`src/rtl/conv_pkg.sv`:
```
// Shared types and constants for the ping-pong row-buffer sequencing controller.
package conv_pkg;

  typedef enum logic [1:0] {IDLE, START, SWEEP, DONE} rd_state_t;

  // 0 = ping bank, 1 = pong bank
  typedef logic bank_sel_t;

  localparam int DEF_IMAGE_SIZE  = 16;
  localparam int DEF_KERNEL_SIZE = 3;
  localparam int DEF_MAX_ADDRESS = 15;

  function automatic int windows_per_bank(input int image_size, input int kernel_size,
                                          input int max_address);
    return (max_address + 2 - kernel_size) * (image_size - kernel_size + 1);
  endfunction

  localparam int WINDOWS_PER_BANK =
    windows_per_bank(DEF_IMAGE_SIZE, DEF_KERNEL_SIZE, DEF_MAX_ADDRESS);

endpackage

```
`src/rtl/conv_window_addr_gen.sv`:
```
// Row/column sweep counter for convolution windows over one bank, with stall
// (advance low) and a flag marking the final window of the bank.
module conv_window_addr_gen
  import conv_pkg::*;
#(
  parameter int IMAGE_SIZE  = 16,
  parameter int KERNEL_SIZE = 3,
  parameter int ADDR_SIZE   = 4,
  parameter int MAX_ADDRESS = 15
) (
  input  logic                          clk,
  input  logic                          rst,
  input  logic                          load,
  input  logic                          advance,
  output logic [ADDR_SIZE-1:0]          rd_row,
  output logic [$clog2(IMAGE_SIZE)-1:0] rd_col,
  output logic                          last_win
);

  localparam int COL_W = $clog2(IMAGE_SIZE);
  localparam logic [ADDR_SIZE-1:0] LAST_ROW = ADDR_SIZE'(MAX_ADDRESS + 1 - KERNEL_SIZE);
  localparam logic [COL_W-1:0]     LAST_COL = COL_W'(IMAGE_SIZE - KERNEL_SIZE);

  logic [ADDR_SIZE-1:0] row_reg, row_next;
  logic [COL_W-1:0]     col_reg, col_next;
  logic                 col_end;

  assign col_end  = (col_reg == LAST_COL);
  assign last_win = col_end && (row_reg == LAST_ROW);
  assign rd_row   = row_reg;
  assign rd_col   = col_reg;

  always_comb begin
    row_next = row_reg;
    col_next = col_reg;
    if (load) begin
      row_next = '0;
      col_next = '0;
    end else if (advance) begin
      if (col_end) begin
        col_next = '0;
        // wrap to the origin after the final window so the next sweep starts clean
        row_next = last_win ? '0 : row_reg + 1'b1;
      end else begin
        col_next = col_reg + 1'b1;
      end
    end
  end

  always_ff @(posedge clk or negedge rst) begin
    if (!rst) begin
      row_reg <= '0;
      col_reg <= '0;
    end else begin
      row_reg <= row_next;
      col_reg <= col_next;
    end
  end

endmodule

```
`src/rtl/conv_pingpong_ctrl.sv`:
```
// Ping-pong row-buffer controller: steers row writes into the free bank and sweeps
// convolution windows over full banks. Optional sticky overrun flag: PINGPONG_OVERRUN_EN.
module conv_pingpong_ctrl
  import conv_pkg::*;
#(
  parameter int IMAGE_SIZE  = 16,
  parameter int KERNEL_SIZE = 3,
  parameter int ADDR_SIZE   = 4,
  parameter int MAX_ADDRESS = 15,
  parameter int CNT_WIDTH   = 10
) (
  input  logic                          clk,
  input  logic                          rst,
  input  logic                          wr_en,
  input  logic                          ready,
  output logic                          wr_ready,
  output logic                          ping_wr_en,
  output logic                          pong_wr_en,
  output logic [ADDR_SIZE-1:0]          wr_addr,
  output logic                          switch,
  output logic [ADDR_SIZE-1:0]          rd_row,
  output logic [$clog2(IMAGE_SIZE)-1:0] rd_col,
  output logic                          win_valid,
  output logic                          start,
  output logic                          bank_done,
  output logic [CNT_WIDTH-1:0]          counter
`ifdef PINGPONG_OVERRUN_EN
  ,
  output logic                          overrun
`endif
);

  localparam logic [ADDR_SIZE-1:0] LAST_WR_ADDR = ADDR_SIZE'(MAX_ADDRESS);

  rd_state_t            state_reg, state_next;
  bank_sel_t            wr_sel_reg, wr_sel_next;
  bank_sel_t            switch_reg, switch_next;
  logic [ADDR_SIZE-1:0] wr_addr_reg, wr_addr_next;
  logic [CNT_WIDTH-1:0] counter_reg, counter_next;
  logic [1:0]           full_reg, full_next;
  logic                 accept, wr_last, last_win, sweep_load, sweep_advance;

  assign wr_ready   = !full_reg[wr_sel_reg];
  assign accept     = wr_en && wr_ready;
  assign ping_wr_en = accept && (wr_sel_reg == 1'b0);
  assign pong_wr_en = accept && (wr_sel_reg == 1'b1);
  assign wr_last    = (wr_addr_reg == LAST_WR_ADDR);

  assign wr_addr = wr_addr_reg;
  assign switch  = switch_reg;
  assign counter = counter_reg;

  always_comb begin
    wr_addr_next = wr_addr_reg;
    wr_sel_next  = wr_sel_reg;
    if (accept) begin
      if (wr_last) begin
        wr_addr_next = '0;
        wr_sel_next  = ~wr_sel_reg;
      end else begin
        wr_addr_next = wr_addr_reg + 1'b1;
      end
    end
  end

  // Writer only sets the bank at wr_sel (never full), reader only clears the bank
  // at switch (always full), so the two never collide on the same bit.
  generate
    for (genvar gi = 0; gi < 2; gi++) begin : g_full
      logic set_full, clr_full;
      assign set_full      = accept && wr_last && (wr_sel_reg == 1'(gi));
      assign clr_full      = (state_reg == DONE) && (switch_reg == 1'(gi));
      assign full_next[gi] = set_full || (full_reg[gi] && !clr_full);
    end
  endgenerate

  always_comb begin
    state_next    = state_reg;
    switch_next   = switch_reg;
    counter_next  = counter_reg;
    start         = 1'b0;
    bank_done     = 1'b0;
    win_valid     = 1'b0;
    sweep_load    = 1'b0;
    sweep_advance = 1'b0;
    case (state_reg)
      IDLE: begin
        if (ready && full_reg[switch_reg]) state_next = START;
      end
      START: begin
        start      = 1'b1;
        sweep_load = 1'b1;
        state_next = SWEEP;
      end
      SWEEP: begin
        win_valid     = ready;
        sweep_advance = ready;
        if (ready && last_win) state_next = DONE;
      end
      DONE: begin
        bank_done    = 1'b1;
        switch_next  = ~switch_reg;
        counter_next = counter_reg + 1'b1;
        state_next   = IDLE;
      end
      default: state_next = IDLE;
    endcase
  end

  always_ff @(posedge clk or negedge rst) begin
    if (!rst) begin
      state_reg   <= IDLE;
      wr_sel_reg  <= 1'b0;
      switch_reg  <= 1'b0;
      wr_addr_reg <= '0;
      counter_reg <= '0;
      full_reg    <= '0;
    end else begin
      state_reg   <= state_next;
      wr_sel_reg  <= wr_sel_next;
      switch_reg  <= switch_next;
      wr_addr_reg <= wr_addr_next;
      counter_reg <= counter_next;
      full_reg    <= full_next;
    end
  end

  conv_window_addr_gen #(
    .IMAGE_SIZE  (IMAGE_SIZE),
    .KERNEL_SIZE (KERNEL_SIZE),
    .ADDR_SIZE   (ADDR_SIZE),
    .MAX_ADDRESS (MAX_ADDRESS)
  ) u_addr_gen (
    .clk      (clk),
    .rst      (rst),
    .load     (sweep_load),
    .advance  (sweep_advance),
    .rd_row   (rd_row),
    .rd_col   (rd_col),
    .last_win (last_win)
  );

`ifdef PINGPONG_OVERRUN_EN
  logic overrun_reg;

  always_ff @(posedge clk or negedge rst) begin
    if (!rst)                    overrun_reg <= 1'b0;
    else if (wr_en && !wr_ready) overrun_reg <= 1'b1;
  end

  assign overrun = overrun_reg;
`endif

endmodule
```
`config.mk`:
```
export PLATFORM = ihp-sg13g2
export DESIGN_NAME = conv_pingpong_ctrl
export DESIGN_NICKNAME = d
export VERILOG_FILES = /design/src/rtl/conv_pkg.sv /design/src/rtl/conv_window_addr_gen.sv /design/src/rtl/conv_pingpong_ctrl.sv
export SDC_FILE = /design/constraint.sdc
export NUM_CORES = 1
export LEC_CHECK = 0
export ABC_AREA = 1
export BUFFER_PORTS_ARGS = -buffer_cell sg13g2_buf_2
export CAP_MARGIN = 25
export CELL_PAD_IN_SITES_DETAIL_PLACEMENT = 1
export CELL_PAD_IN_SITES_GLOBAL_PLACEMENT = 1
export CORE_ASPECT_RATIO = 1.25
export CORE_MARGIN = 24
export CORE_UTILIZATION = 42
export DETAILED_ROUTE_END_ITERATION = 6
export HOLD_SLACK_MARGIN = 0.03
export PLACE_DENSITY = 0.82
export SYNTH_ARGS = -nofsm -noshare
export SYNTH_HDL_FRONTEND = slang
export SYNTH_SLANG_ARGS = --single-unit
```
`constraint.sdc`:
```
create_clock -name clk -period 1.3 [get_ports clk]
set_input_delay 0.065 -clock clk [delete_from_list [all_inputs] [get_ports clk]]
set_output_delay 0.065 -clock clk [all_outputs]
set_load 0.03 [all_outputs]
```
==> results of run 1 <==
## logic make-up (layout without fill, tap and decap cells)
family / Yosys count / count (layout)
AOI/OAI and AO/OA: 20 / 20
xor gates and xnor gates: 10 / 10
buffers and inverters: 19 / 59
DFF: 28 / 28
and+or+nand+nor: 61 / 61
## routing by layer
| metal | wire length, µm | GRT usage |
|---|---|---|
| Metal5 | 0 | 0 |
| Metal4 | 17 | 0 |
| Metal3 | 1841 | 0.06423 |
| Metal2 | 2782 | 0.1226 |
## layout by cell type (no fill, tap or decap), drive strengths merged, types with 4 or more instances in the layout
| cell type | n |
|---|---|
| a21oi | 15 |
| buf | 40 |
| dfrbpq | 28 |
| inv | 19 |
| nand2 | 21 |
| nor2 | 19 |
| nor2b | 4 |
| nor3 | 10 |
| o21ai | 4 |
| xnor2 | 7 |
## critical path, delay by kind of cell (launching register included)
kind,cells,cell delay [ns]
AND/OR/NAND/NOR,5,0.68
flip-flops,1,0.23
buffers and inverters,1,0.05
## worst max-delay path by stage
| stage | to | slack [ns] | cells past startpoint |
|---|---|---|---|
| after floorplan | u_addr_gen.rd_col[3] | 0.24 | 8 |
| after global placement | counter[9] | 0.27 | 5 |
| after detailed placement | counter[9] | 0.23 | 5 |
| after CTS | counter[9] | 0.21 | 6 |
| after global routing | full_reg[1] | 0.09 | 7 |
| final | counter[9] | 0.21 | 6 |
## through the flow
step           instance area [µm²]  setup WS [ns]
4_1_cts                       2772         0.2135
5_1_grt                       2772        0.08663
3_5_place_dp                  2700         0.2288
6_report                      2772         0.2141
3_3_place_gp                  2700         0.2735
2_1_floorplan                 2388         0.2407
## where the power goes
group	internal (mW)	total [mW]	switching, mW
Combinational	0.335	0.953	0.618
Sequential	1.56	1.74	0.183
Clock	0.142	0.314	0.172
## final cells by class
class	instances	area (µm²)	area share
timing repair buffer	35	312.1	0.1126
sequential	28	1372	0.4948
clock buffer	5	72.58	0.02618
multi-input combinational	91	899.9	0.3246
inverter	19	116.1	0.04189
==> flow_metrics.py, run 1 <==
metrics = {
    "timing": {
        "hold_ws_ns": 0.09600,
        "min_period_ns": 1.086,
        "setup_violations": 0,
        "post-route-period-util": 0.8353,
        "clock.fmax_ghz": 0.9209,
        "final_max_slew_viol_count": 0,
        "relSlewSlack": 0.9035,
        "finalHoldViolations": 0,
        "rsz0062_at_grt": "false",
        "drv_fanout": 0,
        "worst_pin_slew_ns": 0.2419,
        "tns_ns": 0,
        "skew_ns": 0.002859,
    },
    "worst_setup_path": {
        "worstSetupStartpoint": "state_reg[1]",
        "r2r-start": "state_reg[1]",
        "worst_ep_required_time_ns": 1.38,
        "critPathKind": "register to register",
        "path_cells": "nand2_2 -> inv_4 -> nand4_1 -> nor3_1 -> nor2_1 -> nor2_2",
        "crit_arrival_ns": 1.16,
        "critPathLaunchType": "register",
        "rrSetupSlack_ns": 0.21,
        "cp-end-kind": "register",
        "reg2reg_depth": 6,
        "cp_slowest_cell": "nand4_1",
        "timing.rr.end": "counter[9]",
        "slowest_delay_ns": 0.24,
        "path_max_fanout": 6,
    },
    "worst_hold_path": {
        "hold_path.class": "primary input to asynchronous set/reset pin",
    },
    "synth": {
        "ys_warn_count": 1,
        "synthTopCellsByCount": "28 x dfrbpq_1, 16 x nor2_1, 14 x a21oi_1, 14 x inv_1, 14 x nand2_1",
        "synth_comb_area_leader": "simple AND/OR/NAND/NOR gates",
        "synthCells": 138,
        "synth_top_area_frac": 0.5745,
        "yosysMostFrequentCell": "dfrbpq_1",
        "muxShareOfSynthArea": 0,
        "synth-compound-area-share": 0.07979,
        "syn_nets": 142,
        "synth_xor_xnor_area_share": 0.06079,
        "ys_ff_latch": 28,
        "synth_top_area_cell": "dfrbpq_1",
        "synth.distinct_cells": 22,
        "synthTopCellsByArea": "dfrbpq_1 57%, a21oi_1 5.3%, nor2_1 4.9%, nand2_1 4.3%, xnor2_1 4.3%",
        "yosys.area_share.simple": 0.2363,
        "synth.avg_cell_area_um2": 17.30,
        "syn_area_um2": 2388,
        "synth_top_flop_cell": "dfrbpq_1",
        "ys_seq_area_frac": 0.5745,
    },
    "clock_network": {
        "cts_buffers": 5,
        "cts_setup_buffers": 0,
        "cts_tree": "built",
        "cts_root_buffer": "buf_4",
        "cts_max_level": 2,
        "cts.clk_slew.worst_paths_ns": 0.05,
        "ctsHoldBuffers": 0,
        "cts_resized": 0,
        "cts_sinks": 28,
        "clock_latency_ns": 0.20,
        "cts_max_path_buffers": 2,
    },
    "layout": {
        "largest_reg_flops": 10,
        "fin_cells": 178,
        "syn_to_final_growth_pct": 16.11,
        "drive_gt1_frac": 0.3315,
        "fin_nets": 184,
        "fin_util": 0.5197,
        "antenna_cells": 0,
        "fillerInstances": 360,
    },
    "detailed_routing": {
        "avgRoutedWirePerCell_um": 26.07,
        "wl_um": 4641,
        "ant_nets": 0,
        "drt-pass1-iter-count": 2,
        "viasPerCell": 5.764,
        "vias": 1026,
        "drt_iter0_markers": 63,
        "drc": 0,
    },
    "die": {
        "io_pins": 33,
        "start_util": 0.4476,
        "fp.dieH_um": 132.3,
        "rows": 21,
        "core-area_um2": 5334,
        "die_w_um": 115.4,
        "dieArea_um2": 15270,
        "taps": 0,
    },
    "global_route": {
        "overflow": 0,
        "grt_pass1_vias": 1132,
        "antenna_found_initial": 0,
        "grt_usage": 0.04484,
        "grt_max_degree": 9,
        "grt_pass1_wl_um": 7617,
    },
    "power": {
        "peakVddDrop_mv": 4.950,
        "p_leak_nw": 157.6,
        "p_per_area_nw_per_um2": 1086,
        "power.total_mw": 3.010,
    },
    "run_status": {
        "run_status": "finished clean",
    },
    "placed_design": {
        "io_buffers": 32,
        "place_congestion": 0.4881,
        "hpwlAfterDp_um": 3826,
        "dp.cells": 173,
    },
    "flow_run": {
        "drv_cap": 0,
    },
}
(Power assumes the default switching activity.)
==> inputs of run 2 (changes only) <==
==> constraint.sdc (replaced) <==
create_clock -name clk -period 1.1 [get_ports clk]
set_input_delay 0.055 -clock clk [delete_from_list [all_inputs] [get_ports clk]]
set_output_delay 0.055 -clock clk [all_outputs]
set_load 0.03 [all_outputs]
==> run 2 against run 1 <==
Compared with the run above: first-iteration DRC count down 44%; fmax grew 4.6%; clock-buffer cell count unchanged; worst setup slack got worse by 0.15 ns; sequential power up 18%; die area is the same; cell area grew 3.1%; sequential share of layout area down 1.5 points; routed wire length rose by 1.9%.
==> flow_metrics.py, run 2 (same netlist as run 1, synthesis figures left out) <==
metrics = {
    "run_status": {
        "run_status": "finished clean",
    },
    "layout": {
        "fillerInstances": 375,
        "fin_nets": 194,
        "antenna_cells": 0,
        "layout_common_cells": "34 x buf_2, 28 x dfrbpq_1, 16 x nor2_1",
        "largest_reg_flops": 10,
        "drive_gt1_frac": 0.3351,
        "syn_to_final_growth_pct": 19.76,
        "final_common_cell": "buf_2",
    },
    "flow_run": {
        "drv_cap": 0,
    },
    "worst_setup_path": {
        "path_cells": "nand2_1 -> nor3_1 -> nand4_1 -> buf_2 -> nor3_1 -> nor2_1 -> nor2_2",
        "worstSetupEndpoint": "counter[9]",
        "path_max_fanout": 4,
        "cp_slowest_cell": "dfrbpq_1",
        "critPathLaunchType": "register",
        "cp-end-kind": "register",
        "slowest_delay_ns": 0.22,
        "critPathKind": "register to register",
        "r2r-start": "counter[1]",
        "worstSetupStartpoint": "counter[1]",
        "reg2reg_depth": 7,
        "crit_arrival_ns": 1.12,
        "worst_ep_required_time_ns": 1.18,
        "timing.rr.end": "counter[9]",
        "rrSetupSlack_ns": 0.06,
        "path_common_cell": "nor3_1",
    },
    "clock_network": {
        "cts_max_level": 2,
        "cts.clk_slew.worst_paths_ns": 0.05,
        "cts_buffers": 5,
        "clock_latency_ns": 0.19,
        "cts_root_buffer": "buf_4",
        "cts_max_path_buffers": 2,
        "cts_tree": "built",
        "cts_sinks": 28,
        "ctsHoldBuffers": 0,
    },
    "timing": {
        "hold_ws_ns": 0.08856,
        "min_period_ns": 1.038,
        "skew_ns": 0.002729,
        "relSlewSlack": 0.9100,
        "final_max_slew_viol_count": 0,
        "clock.fmax_ghz": 0.9633,
        "finalHoldViolations": 0,
        "drv_fanout": 0,
        "setup_violations": 0,
        "post-route-period-util": 0.9438,
        "worst_pin_slew_ns": 0.2256,
    },
    "placed_design": {
        "hpwlAfterDp_um": 3867,
        "place_congestion": 0.4819,
        "io_buffers": 32,
    },
    "die": {
        "die_w_um": 115.4,
        "io_pins": 33,
        "taps": 0,
        "dieArea_um2": 15270,
        "rows": 21,
        "start_util": 0.4476,
        "core-area_um2": 5334,
        "fp.dieH_um": 132.3,
    },
    "global_route": {
        "grt_max_degree": 9,
        "grt_pass1_vias": 1099,
        "grt_pass1_wl_um": 7200,
        "antenna_found_initial": 0,
        "grt_usage": 0.04333,
        "overflow": 0,
    },
    "power": {
        "peakVddDrop_mv": 7.873,
        "power.total_mw": 3.567,
        "p_leak_nw": 149.5,
        "p_per_area_nw_per_um2": 1247,
    },
    "detailed_routing": {
        "ant_nets": 0,
        "drt_iter0_markers": 35,
        "drc": 0,
        "wl_um": 4731,
        "vias": 1043,
        "drt-pass1-iter-count": 4,
        "avgRoutedWirePerCell_um": 25.16,
        "viasPerCell": 5.548,
    },
    "worst_hold_path": {
        "hold_path.class": "primary input to asynchronous set/reset pin",
    },
}
==> run 2: cell types whose count changed in the layout (fill, tap and decap cells not counted), sizes merged <==
cell and delta:
buf +10
==> run 2: worst min path at each step <==
stage                     from                   end  slack, ns  depth (start not counted)
after global placement     rst  u_addr_gen.rd_row[2]       0.29                          1
final                      rst  u_addr_gen.rd_row[2]       0.09                          1
after CTS                  rst  u_addr_gen.rd_row[2]       0.08                          1
after floorplan            rst            counter[0]       0.15                          0
after detailed placement   rst  u_addr_gen.rd_row[2]       0.29                          1
after global routing       rst  u_addr_gen.rd_row[2]       0.08                          1
==> run 2: worst max-delay path: cells and delay by family, from the launching register on <==
family	cells	cell delay (ns)
flip-flops	1	0.22
buffers and inverters	1	0.13
AND/OR/NAND/NOR	6	0.58
==> run 2: where the power goes <==
group	internal, mW	total (mW)	switching [mW]
sequential	1.84	2.05	0.204
clock	0.168	0.367	0.199
combinational	0.416	1.15	0.736
==> run 2: repair_timing <==
item                       in CTS  in global routing
gates resized for setup         0                  1
setup endpoints to repair       0                  7
setup buffers                   0                  5
==> run 2: cell type report <==
type	count	area (µm²)	area share
Timing Repair Buffer	45	395.5	0.1383
Sequential cell	28	1372	0.4797
Clock buffer	5	72.58	0.02538
Inverter	19	116.1	0.04061
Multi-Input combinational cell	91	903.6	0.3160
==> run 2: per-stage QoR <==
stage	setup TNS (ns)	worst slack, ns	util	std cells	instance area, µm²
6_report	0	0.06187	0.5361	188	2859
5_1_grt	-0.04023	-0.02560	0.5361	188	2859
4_1_cts	0	0.04296	0.5265	183	2809
3_5_place_dp	0	0.06030	0.5129	178	2736
3_3_place_gp	0	0.1369	0.5129	178	2736
2_1_floorplan	0	0.04066	-	138	2388
==> run 2: layer usage <==
| metal | GRT usage | wire, µm |
|---|---|---|
| Metal4 | 0 | 51 |
| Metal5 | 0 | 0 |
| Metal3 | 0.06079 | 1804 |
| Metal2 | 0.1201 | 2875 |
==> inputs of run 3 (changes only) <==
--- a/config.mk
+++ b/config.mk
@@ -15,7 +15,7 @@
 export CORE_UTILIZATION = 42
 export DETAILED_ROUTE_END_ITERATION = 6
 export HOLD_SLACK_MARGIN = 0.03
-export PLACE_DENSITY = 0.82
+export PLACE_DENSITY_LB_ADDON = 0.08
 export SYNTH_ARGS = -nofsm -noshare
 export SYNTH_HDL_FRONTEND = slang
 export SYNTH_SLANG_ARGS = --single-unit
==> run 3 against run 2 <==
Compared with the run above: register-to-register slack hardly changed; largest power group unchanged; via count is 1.5% lower; sequential share of layout area is 0.089 points lower; sequential cell count stayed put; routed wire length is 5.3% lower; critical path depth is 1 lower; clock power is 1% higher.
==> flow_metrics.py, run 3 (same netlist as run 1, synthesis figures left out) <==
metrics = {
    "layout": {
        "drive_gt1_frac": 0.3386,
        "final_common_cell": "buf_2",
        "antenna_cells": 0,
        "fin_cells": 189,
        "fin_nets": 195,
        "layout_common_cells": "34 x buf_2, 27 x dfrbpq_1, 15 x nor2_1",
        "largest_reg_flops": 10,
        "fillerInstances": 383,
        "syn_to_final_growth_pct": 20.14,
    },
    "global_route": {
        "metal4_usage": 0,
        "grt_usage": 0.04201,
        "antenna_found_initial": 0,
        "grt_pass1_vias": 1153,
        "overflow": 0,
        "metal3_usage": 0.06722,
        "top_usage_layer": "Metal2",
        "use_metal2": 0.1055,
        "grt_max_degree": 9,
        "grt_pass1_wl_um": 7113,
    },
    "timing": {
        "worst_pin_slew_ns": 0.2331,
        "finalHoldViolations": 0,
        "setup_violations": 0,
        "min_period_ns": 1.030,
        "final_max_slew_viol_count": 0,
        "drv_fanout": 0,
        "relSlewSlack": 0.9070,
        "fin_ws_ns": 0.07019,
        "post-route-period-util": 0.9362,
        "skew_ns": 0.003776,
        "clock.fmax_ghz": 0.9711,
    },
    "detailed_routing": {
        "avgRoutedWirePerCell_um": 23.69,
        "vias": 1027,
        "drt-pass1-iter-count": 4,
        "wl_um": 4478,
        "drt_iter0_markers": 32,
        "viasPerCell": 5.434,
        "drc": 0,
        "ant_nets": 0,
    },
    "placed_design": {
        "io_buffers": 32,
        "dp_slack_ns": 0.01853,
        "place_congestion": 0.4904,
        "dp.cells": 175,
        "hpwlAfterDp_um": 3531,
    },
    "power": {
        "p_per_area_nw_per_um2": 1242,
        "p_leak_nw": 148.1,
        "peakVddDrop_mv": 6.073,
    },
    "die": {
        "rows": 21,
        "die_w_um": 115.4,
        "io_pins": 33,
        "core-area_um2": 5334,
        "dieArea_um2": 15270,
        "fp.dieH_um": 132.3,
        "start_util": 0.4476,
        "taps": 0,
    },
    "worst_setup_path": {
        "critPathLaunchType": "register",
        "critPathKind": "register to register",
        "crit_arrival_ns": 1.11,
        "worst_ep_required_time_ns": 1.18,
        "cp-end-kind": "register",
        "reg2reg_depth": 6,
        "path_max_fanout": 6,
    },
    "clock_network": {
        "cts_buffers": 5,
        "cts_sinks": 28,
        "clock_latency_ns": 0.19,
        "cts_max_level": 2,
        "cts_max_path_buffers": 2,
        "cts.clk_slew.worst_paths_ns": 0.05,
        "cts_root_buffer": "buf_4",
        "cts_tree": "built",
    },
    "run_status": {
        "run_status": "finished clean",
    },
    "worst_hold_path": {
        "hold_path.class": "primary input to asynchronous set/reset pin",
    },
    "flow_run": {
        "drv_cap": 0,
    },
}
## run 3: cell count changes in the layout (fill, tap and decap cells not counted), sizes merged
cell	previous run	this run
buf	50	51
## run 3: final cells by class
type	count	area [µm²]	area share
clock buffer	5	72.58	0.02530
inverter	19	116.1	0.04048
multi-input combinational	91	903.6	0.3150
sequential	28	1374	0.4788
timing repair buffer	46	402.8	0.1404
## run 3: path summary, 6_finish.rpt
kind / from / end / slack, ns
min in group clk: wr_en / wr_addr[0] / 0.10
max in group asynchronous: rst / counter[0] / 0.70
min reg2reg: counter[3] / counter[3] / 0.30
min: rst / u_addr_gen.rd_col[3] / 0.09
max reg2reg: state_reg[1] / counter[9] / 0.07
max: state_reg[1] / counter[9] / 0.07
## run 3: what timing repair did
item,CTS,global route
setup buffers,0,9
pin swaps,1,3
setup endpoints to repair,1,10
gates resized for setup,0,2
hold endpoints to repair,0,0
hold buffers,0,0
## run 3: through the flow
step                  util  hold slack [ns]  total power [mW]  cell area (µm²)  TNS [ns]
CTS                 0.5224          0.08505             3.585             2787         0
global route        0.5378          0.07394             3.784             2869  -0.03504
floorplan                -           0.1520             2.784             2388         0
finish              0.5378          0.09008             3.561             2869         0
detailed placement  0.5088           0.2890             3.208             2714         0
global placement    0.5088           0.2831             3.165             2714         0
## run 3: routing by layer
layer | routed length [µm] | part of all wire | up-vias
Metal3 | 1910 | 0.43 | 2
Metal1 | - | - | 571
Metal2 | 2549 | 0.57 | 454
Metal4 | 17 | 0.0038 | 0
Metal5 | 0 | 0 | -
## run 3: where the power goes
group,switching [mW],internal (mW),total (mW)
clock,0.203,0.168,0.372
combinational,0.715,0.420,1.13
sequential,0.208,1.85,2.05
total,1.13,2.43,3.56
## run 3: critical path, cell delays in order, from the launching register on
cell and delay, ns:
dfrbpq_1 0.25, nand2_2 0.16, nor3_2 0.14, nand4_1 0.12
buf_2 0.12, nor3_2 0.08, nor2_2 0.05
